`config.mk`:
```
export PLATFORM = ihp-sg13g2
export DESIGN_NAME = seg_scan_ctrl
export DESIGN_NICKNAME = d
export VERILOG_FILES = /design/src/rtl/seg_scan_ctrl.sv
export SDC_FILE = /design/constraint.sdc
export NUM_CORES = 1
export LEC_CHECK = 0
export ABC_AREA = 1
export BUFFER_PORTS_ARGS = -buffer_cell sg13g2_buf_2
export CAP_MARGIN = 15
export CORE_UTILIZATION = 29
export CTS_BUF_LIST = sg13g2_buf_2 sg13g2_buf_4 sg13g2_buf_8
export DETAILED_ROUTE_END_ITERATION = 12
export PLACE_DENSITY = 0.55
export SLEW_MARGIN = 20
export SYNTH_ARGS = -nofsm -noshare
export SYNTH_HDL_FRONTEND = slang
export SYNTH_SLANG_ARGS = --single-unit
```
`constraint.sdc`:
```
create_clock -name i_clk -period 1.9 [get_ports i_clk]
set_clock_uncertainty 0.15 [all_clocks]
set_input_delay 0.38 -clock i_clk [delete_from_list [all_inputs] [get_ports i_clk]]
set_output_delay 0.38 -clock i_clk [all_outputs]
set_load 0.01 [all_outputs]
```
`src/rtl/seg_scan_ctrl.sv`:
```
// Time-multiplexed 7-segment scan controller with guard blanking and frame-synchronous double-buffered writes.
// Optional leading-zero blanking is enabled by defining SEG_SCAN_LZ_BLANK_EN.
module seg_scan_ctrl #(
   parameter int NUM_DIGITS   = 4,
   parameter int DWELL_CYCLES = 50000,
   parameter int GUARD_CYCLES = 16
) (
   input  logic                    i_clk,
   input  logic                    i_rstH,
   input  logic                    i_enable,
   input  logic                    i_wrEn,
   input  logic [4*NUM_DIGITS-1:0] i_wrData,
   output logic [3:0]              o_segNibble,
   output logic                    o_segBlank,
   output logic [NUM_DIGITS-1:0]   o_digitEnN,
   output logic                    o_frameDone,
   output logic                    o_pending,
   output logic                    o_dbgState
);

   localparam int MAX_CYC = (DWELL_CYCLES > GUARD_CYCLES) ? DWELL_CYCLES : GUARD_CYCLES;
   localparam int CW      = $clog2(MAX_CYC + 1);
   localparam int IW      = (NUM_DIGITS > 1) ? $clog2(NUM_DIGITS) : 1;
   localparam int WW      = 4 * NUM_DIGITS;

   localparam logic [CW-1:0] GUARD_LAST = CW'(GUARD_CYCLES - 1);
   localparam logic [CW-1:0] DWELL_LAST = CW'(DWELL_CYCLES - 1);
   localparam logic [IW-1:0] IDX_LAST   = IW'(NUM_DIGITS - 1);

   typedef enum logic {
      GUARD = 1'b0,
      SHOW  = 1'b1
   } state_t;

   state_t          state;
   logic [IW-1:0]   idx;
   logic [CW-1:0]   cnt;
   logic [WW-1:0]   display;
   logic [WW-1:0]   shadow;

   logic [3:0]            curNibble;
   logic [NUM_DIGITS-1:0] curOneHot;
   logic                  lzBlank;
   logic                  boundary;
   logic                  xfer;

   assign o_dbgState = (state == SHOW);

   always_comb begin
      curNibble = 4'h0;
      curOneHot = '0;
      for (int i = 0; i < NUM_DIGITS; i++) begin
         if (idx == IW'(i)) begin
            curNibble    = display[4*i +: 4];
            curOneHot[i] = 1'b1;
         end
      end
   end

`ifdef SEG_SCAN_LZ_BLANK_EN
   // Walk from the MS nibble down; a digit is blank when it and everything above it is zero.
   always_comb begin
      logic zeroAbove;
      zeroAbove = 1'b1;
      lzBlank   = 1'b0;
      for (int i = NUM_DIGITS - 1; i >= 0; i--) begin
         zeroAbove = zeroAbove & (display[4*i +: 4] == 4'h0);
         if ((idx == IW'(i)) && (i != 0))
            lzBlank = zeroAbove;
      end
   end
`else
   assign lzBlank = 1'b0;
`endif

   // Write interface: i_wrEn is a ready-less strobe; every cycle it is high is accepted into shadow.
   assign boundary = i_enable && (state == SHOW) && (cnt == DWELL_LAST) && (idx == IDX_LAST);
   assign xfer     = o_pending && (boundary || !i_enable);

   always_ff @(posedge i_clk) begin
      if (i_rstH) begin
         state       <= GUARD;
         idx         <= '0;
         cnt         <= '0;
         display     <= '0;
         shadow      <= '0;
         o_pending   <= 1'b0;
         o_digitEnN  <= '1;
         o_segBlank  <= 1'b1;
         o_segNibble <= 4'h0;
         o_frameDone <= 1'b0;
      end else begin
         if (i_wrEn)
            shadow <= i_wrData;
         if (xfer)
            display <= shadow;
         o_pending <= i_wrEn || (o_pending && !xfer);

         if (!i_enable) begin
            state       <= GUARD;
            idx         <= '0;
            cnt         <= '0;
            o_digitEnN  <= '1;
            o_segBlank  <= 1'b1;
            o_segNibble <= 4'h0;
            o_frameDone <= 1'b0;
         end else begin
            case (state)
               GUARD: begin
                  o_frameDone <= 1'b0;
                  if (cnt == GUARD_LAST) begin
                     state       <= SHOW;
                     cnt         <= '0;
                     o_digitEnN  <= ~curOneHot;
                     o_segNibble <= curNibble;
                     o_segBlank  <= lzBlank;
                  end else begin
                     cnt <= cnt + CW'(1);
                  end
               end
               SHOW: begin
                  o_frameDone <= 1'b0;
                  if (cnt == DWELL_LAST) begin
                     state       <= GUARD;
                     cnt         <= '0;
                     idx         <= (idx == IDX_LAST) ? '0 : idx + IW'(1);
                     o_digitEnN  <= '1;
                     o_segBlank  <= 1'b1;
                     o_segNibble <= 4'h0;
                     o_frameDone <= (idx == IDX_LAST);
                  end else begin
                     cnt <= cnt + CW'(1);
                  end
               end
               default: begin
                  state <= GUARD;
                  cnt   <= '0;
               end
            endcase
         end
      end
   end

endmodule

```
=== Yosys cells after proc, flatten, opt, wreduce, memory -nomap -nowiden ===
Cells that the tools add are included.

* Magnitude comparators: 0
* Reductions and logical operators: 13
* Divide/modulo/power cells: 0
* Eq/ne operators: 7
* Bitwise logic cells: 3
* Shifts and indexed selects: 0
* Multipliers: 0
* Multiplexer cells: 26
* Add/sub/neg operators: 2

{| class="wikitable"
|+ Operators with widths
! cell !! count
|-
| $mux W16 || 2
|-
| $mux W4 || 8
|-
| $pmux W16 S2 || 1
|-
| $add A16 B1 Y16 const B || 1
|-
| $eq A16 B16 Y1 const B || 1
|-
| $eq A16 B4 Y1 const B || 1
|-
| $pmux W4 S2 || 2
|-
| $mux W1 || 9
|-
| $pmux W1 S2 || 3
|-
| $logic_and A1 B1 Y1 || 5
|-
| $eq A2 B2 Y1 const B || 2
|-
| $not A4 Y4 || 1
|-
| $reduce_and A2 Y1 || 2
|-
| $add A2 B1 Y2 const B || 1
|-
| $eq A2 B1 Y1 const B || 1
|-
| $logic_not A1 Y1 || 2
|-
| $logic_not A2 Y1 || 1
|-
| $logic_or A1 B1 Y1 || 2
|-
| $mux W2 || 1
|-
| $ne A2 B1 Y1 const B || 1
|-
| $ne A2 B2 Y1 const B || 1
|-
| $not A1 Y1 || 2
|-
| $reduce_or A2 Y1 || 1
|}

* Bits in read-only memories: 0
* Word-level logic and storage cells: 61
* Output and inout port bits: 12
* Register bits after elaboration: 62
* Latch bits: 0
* Memories: 0
* Input port bits: 20
* Bits in writable memories: 0

=== Longest topological paths before layout ===
* Depth after elaboration: 8
* Depth in mapped cells: 13
* Depth with buffers taken out: 12

=== Worst setup path after synthesis ===
OpenSTA, ideal clock, no wires.

* Kind: register to register
* From: reg cnt[0]
* To: reg display[10]
* Arrival: 1.204 ns
* Setup slack: 0.416 ns
* Buffers on the path: 1
* Setup time: 0.130 ns
* Required time: 1.620 ns
* Stages on the path, launching flop included: 13
* Clock period less this slack: 1.484 ns
* Path through: dfrbpq_1 > nand2_2 > nor2_2 > nand2_2 > nor4_2 > nand3_1 > nor2_2 > nand2_2 > nand2_2 > nand2_2 > buf_8 > nor2_2 > nor3_2

* Longest elaborated chain between the ends: 5

{| class="wikitable"
|+ RTL lines
! element !! RTL line !! source
|-
| from (decl) || 37 || <nowiki>logic [CW-1:0] cnt;</nowiki>
|-
| from (signal assigned) || 118 || <nowiki>cnt <= cnt + CW'(1);</nowiki>
|-
| from (signal assigned) || 132 || <nowiki>cnt <= cnt + CW'(1);</nowiki>
|-
| $eq A16 B16 Y1 || 77 || <nowiki>assign boundary = i_enable && (state == SHOW) && (cnt == DWELL_LAST) && (idx == IDX_LAST);</nowiki>
|-
| $logic_and A1 B1 Y1 (2 in series) || 77 ||
|-
| $logic_or A1 B1 Y1 || 78 || <nowiki>assign xfer = o_pending && (boundary || !i_enable);</nowiki>
|-
| $logic_and A1 B1 Y1 || 78 ||
|-
| to (signal assigned) || 96 || <nowiki>display <= shadow;</nowiki>
|-
| to (decl) || 38 || <nowiki>logic [WW-1:0] display;</nowiki>
|}

Every way passes these cells.
A chain may end at the register's enable or synchronous reset.

=== Worst setup path after layout ===
* From: reg cnt[0]
* To: reg cnt[15]

* Longest elaborated chain between the ends: 3
* Elaborated cells between the ends (all ways): 6
* Classes of those cells: 1 x add/sub; 2 x eq/ne; 3 x mux

{| class="wikitable"
|+ RTL lines
! element !! RTL line !! source
|-
| $add A16 B1 Y16, or another cell as far along || 118, 132 ||
|-
| $mux W16, on equally long branches || 123, 111 ||
|-
| $pmux W16 S2 (*) || 108 || <nowiki>case (state)</nowiki>
|}

Every way passes the cells marked *; elsewhere a longest branch is shown, timed or not.

==> impl_results.md <==
- Status: finished, violations left
- Failing checks: max-fanout violations
- Top delay family on crit path: simple AND/OR/NAND/NOR gates
- Grt Metal3 use: under 10%
- Worst VDD drop: roughly 3000 µV
- Pin count of the biggest net entering global routing: 17
- Final setup violation count: 0
- Synth cell types: 25
- Leakage: ~740 nW
- Post-synth top area share: between 50% and 60%
- Switching pwr: 0.454 mW
- Slew Limit Fails: 0
- First-pass GRT wire length: ~14 mm
- Final Hold Fails: 0
- Area growth syn-to-layout: 21.6%
- Worst path max stage delay: 0.23 ns
- Clock Tree Buf Depth: 2
- Cells on Worst Hold Path: 3
- DRC viols: 0
- Drt initial violations: 54
- GR Util Metal2: around a tenth
- Area leader, netlist: dfrbpq_1
- CP most frequent cell: nor3_2
- Core ar.: between 0.015 and 0.02 mm²
- Switching Share: approximately 15%
- Metal4 Use GR: 0%
- Layout Nets: approximately 450
- Worst EP required: between 1.5 and 2 ns
- Yosys warns: 1
- Htree depth: 4
- Reg2reg end: cnt[15]
- Max Fclk: 577 MHz
- Clock Power Share: around 34%
- Die width: between 150 and 200 µm
- Crit start category: flop
- Max-fanout violation count: 1
- Crit path buffers/inverters: 0
- Initial antenna violation count: 0
- Most Crowded Layer GR: Metal2
- Die area: roughly 0.029 mm²
- Io pins: 32
- Root Buffer: buf_4
- Syn Area/Cell: 16.9 µm²
- Worst rel slew slack: around nine tenths
- Aggregate global routing overflow: 0
- Fraction of layout cells with a size suffix above 1: between 20 and 25%
- Chip height: 170 µm
- Post-route clock period utilization: between 90 and 100%
- Critical Path AT: 1.79 ns
- Synth area leaders: dfrbpq_1 (57%), nor2_1 (5.6%), nor2_2 (4.5%)
- Clock transition at path regs: 0.03 ns
- DP Cell Count: 412
- R2R Setup Slk: 0.17 ns
- Clock latency on the worst-skew pair: 0.33 ns
- Pre-antenna DRT Iters: 4
- Hold path start: i_wrData[0]
- Int Power: between 2 and 2.5 mW
- Initial core utilization: 29.7%
- Routed vias: 2,217
- Cells after synthesis: between 300 and 400
- Pwr dens: about 460 mW/mm²
- CTS sink cnt: a little over 60
- CTS tree: built
- Most frequent cells in the layout: dfrbpq_1 (62), tiehi (62), nor2_1 (41), inv_1 (39), buf_2 (34)
- R2r startpoint: cnt[0]
- R2R depth: 9
- # rows: 35
- Worst slew pin tran: between 0.2 and 0.3 ns
- CTS buffer count: 17
- Max-cap violations: 0
- HPWL after DPL: roughly 6.7 mm
- Post-DR wirelength/cell: roughly 20 µm
- Power share of the sequential group: between 60% and 70%
- Non-Filler Instances: about 430
- Mapped cell area: about 0.0053 mm²
- Tmin final: 1.73 ns
- Hold_buf cts: 0
- Critical path class: flop to flop
- Crit-path cells: nand2_2 > nor3_2 > nand4_1 > nor3_2 > nand4_1 > nor3_2 > nand2_2 > nand2b_2 > nor2b_2
- Setup TNS: 0 ns
- Max Fanout on Critical Path: 4
- Routed vias/inst: approximately 5
- Final ANT Viol Nets: 0
- Fin Hold WS: ~0.071 ns
- Part of the Yosys area used for sequential elements: between 50% and 60%
- Port bufs: 31
- Final WL: 8.53 mm
- Unrepaired setup endpoints after global routing: no
- Hold Crit Class: input pin to flop
- GRT Total Usage: 4.29%
- # diodes: 0
- Slowest library cell on the worst path: nand4_1
- Comb power frac: under 10%
- Worst Hold Path EP: shadow[0]
- Well-tap cell count: 0
- Flops & latches, synth: 62
- Routability Congestion: 0.481
- Vias in the first global route: around 2.3k
- Worst Setup End Kind: flop
flip-flops by register name, indices dropped and copies added (netlist names):
name	flops
cnt	16
display	16
idx	2
o_dbgState	1
o_digitEnN	4
o_frameDone	1
o_pending	1
o_segBlank	1
o_segNibble	4
shadow	16
layer usage:
layer   wire [µm]  vias up
Metal5          0        -
Metal4         66        0
Metal3       3670       19
Metal2       4790      943
Metal1          -     1255
how the worst max path moves through the flow:
stage	endpoint	startpoint	slack, ns	cells after the start
after floorplan	display[10]	cnt[0]	0.42	12
after global placement	display[10]	cnt[0]	0.17	12
after detailed placement	display[10]	cnt[0]	0.11	12
after CTS	display[10]	cnt[0]	0.10	12
after global routing	cnt[15]	cnt[0]	0.03	9
final	cnt[15]	cnt[0]	0.17	9
synth_stat cells:
| cell | number |
|---|---|
| nand2b_2 | 1 |
| a21oi_1 | 25 |
| nor2_1 | 41 |
| nand4_1 | 8 |
| buf_1 | 10 |
| nand2_1 | 26 |
| inv_8 | 1 |
| nor2_2 | 22 |
| nor2b_2 | 1 |
| a21o_1 | 2 |
| nor3_1 | 21 |
| inv_1 | 37 |
| nor2b_1 | 3 |
| o21ai_1 | 17 |
| buf_16 | 1 |
| nand2b_1 | 3 |
| nand3_1 | 5 |
| nor4_2 | 1 |
| nor3_2 | 13 |
| dfrbpq_1 | 62 |
| buf_8 | 1 |
| tiehi | 1 |
| nand2_2 | 6 |
| a22oi_1 | 3 |
| nor4_1 | 2 |
layout make-up:
cell class | count | area, µm²
Fill cell | 1182 | 11400
Sequential cell | 62 | 3040
Multi-Input combinational cell | 200 | 1890
Tie cell | 62 | 450
Timing Repair Buffer | 52 | 439
Clock buffer | 17 | 392
Inverter | 38 | 220
Clock inverter | 2 | 10.9
worst min-delay path, delay by kind of cell:
kind | cells | cell delay (ns)
AO/OA/AOI/OAI | 1 | 0.05
buffers and inverters | 2 | 0.09
kinds of logic (layout without fill, tap and decap cells):
logic type      after synthesis  in the layout  share of synthesized area, %
simple gates                153            153                          27.4
flops                        62             62                          57.3
buf+inv                      50            109                          6.82
compound gates               47             47                          8.29
other cells                   1             62                         0.137
repair_timing:
| action | 4_1_cts | 5_1_grt |
|---|---|---|
| setup endpoints to repair | 0 | 10 |
| setup buffers | 0 | 2 |
| resized for setup | 0 | 2 |
stage by stage:
stage / instance area, µm² / power, mW / utilization, % / worst slack, ns
finish: 6440 / 2.93 / 36.1 / 0.167
global route: 6440 / 3.04 / 36.1 / 0.0273
CTS: 6420 / 2.96 / 36.0 / 0.103
detailed placement: 6020 / 1.94 / 33.7 / 0.112
global placement: 6020 / 1.94 / 33.7 / 0.166
floorplan: 5740 / 1.91 / - / 0.416
power groups by stage:
stage	sequential (mW)	combinational (mW)	clock, mW
final	1.82	0.109	1.00
after global routing	1.82	0.126	1.09
after CTS	1.82	0.108	1.04
after detailed placement	1.84	0.108	0
after global placement	1.84	0.106	0
after floorplan	1.83	0.0809	0
Power figures use the tool's default switching activity.
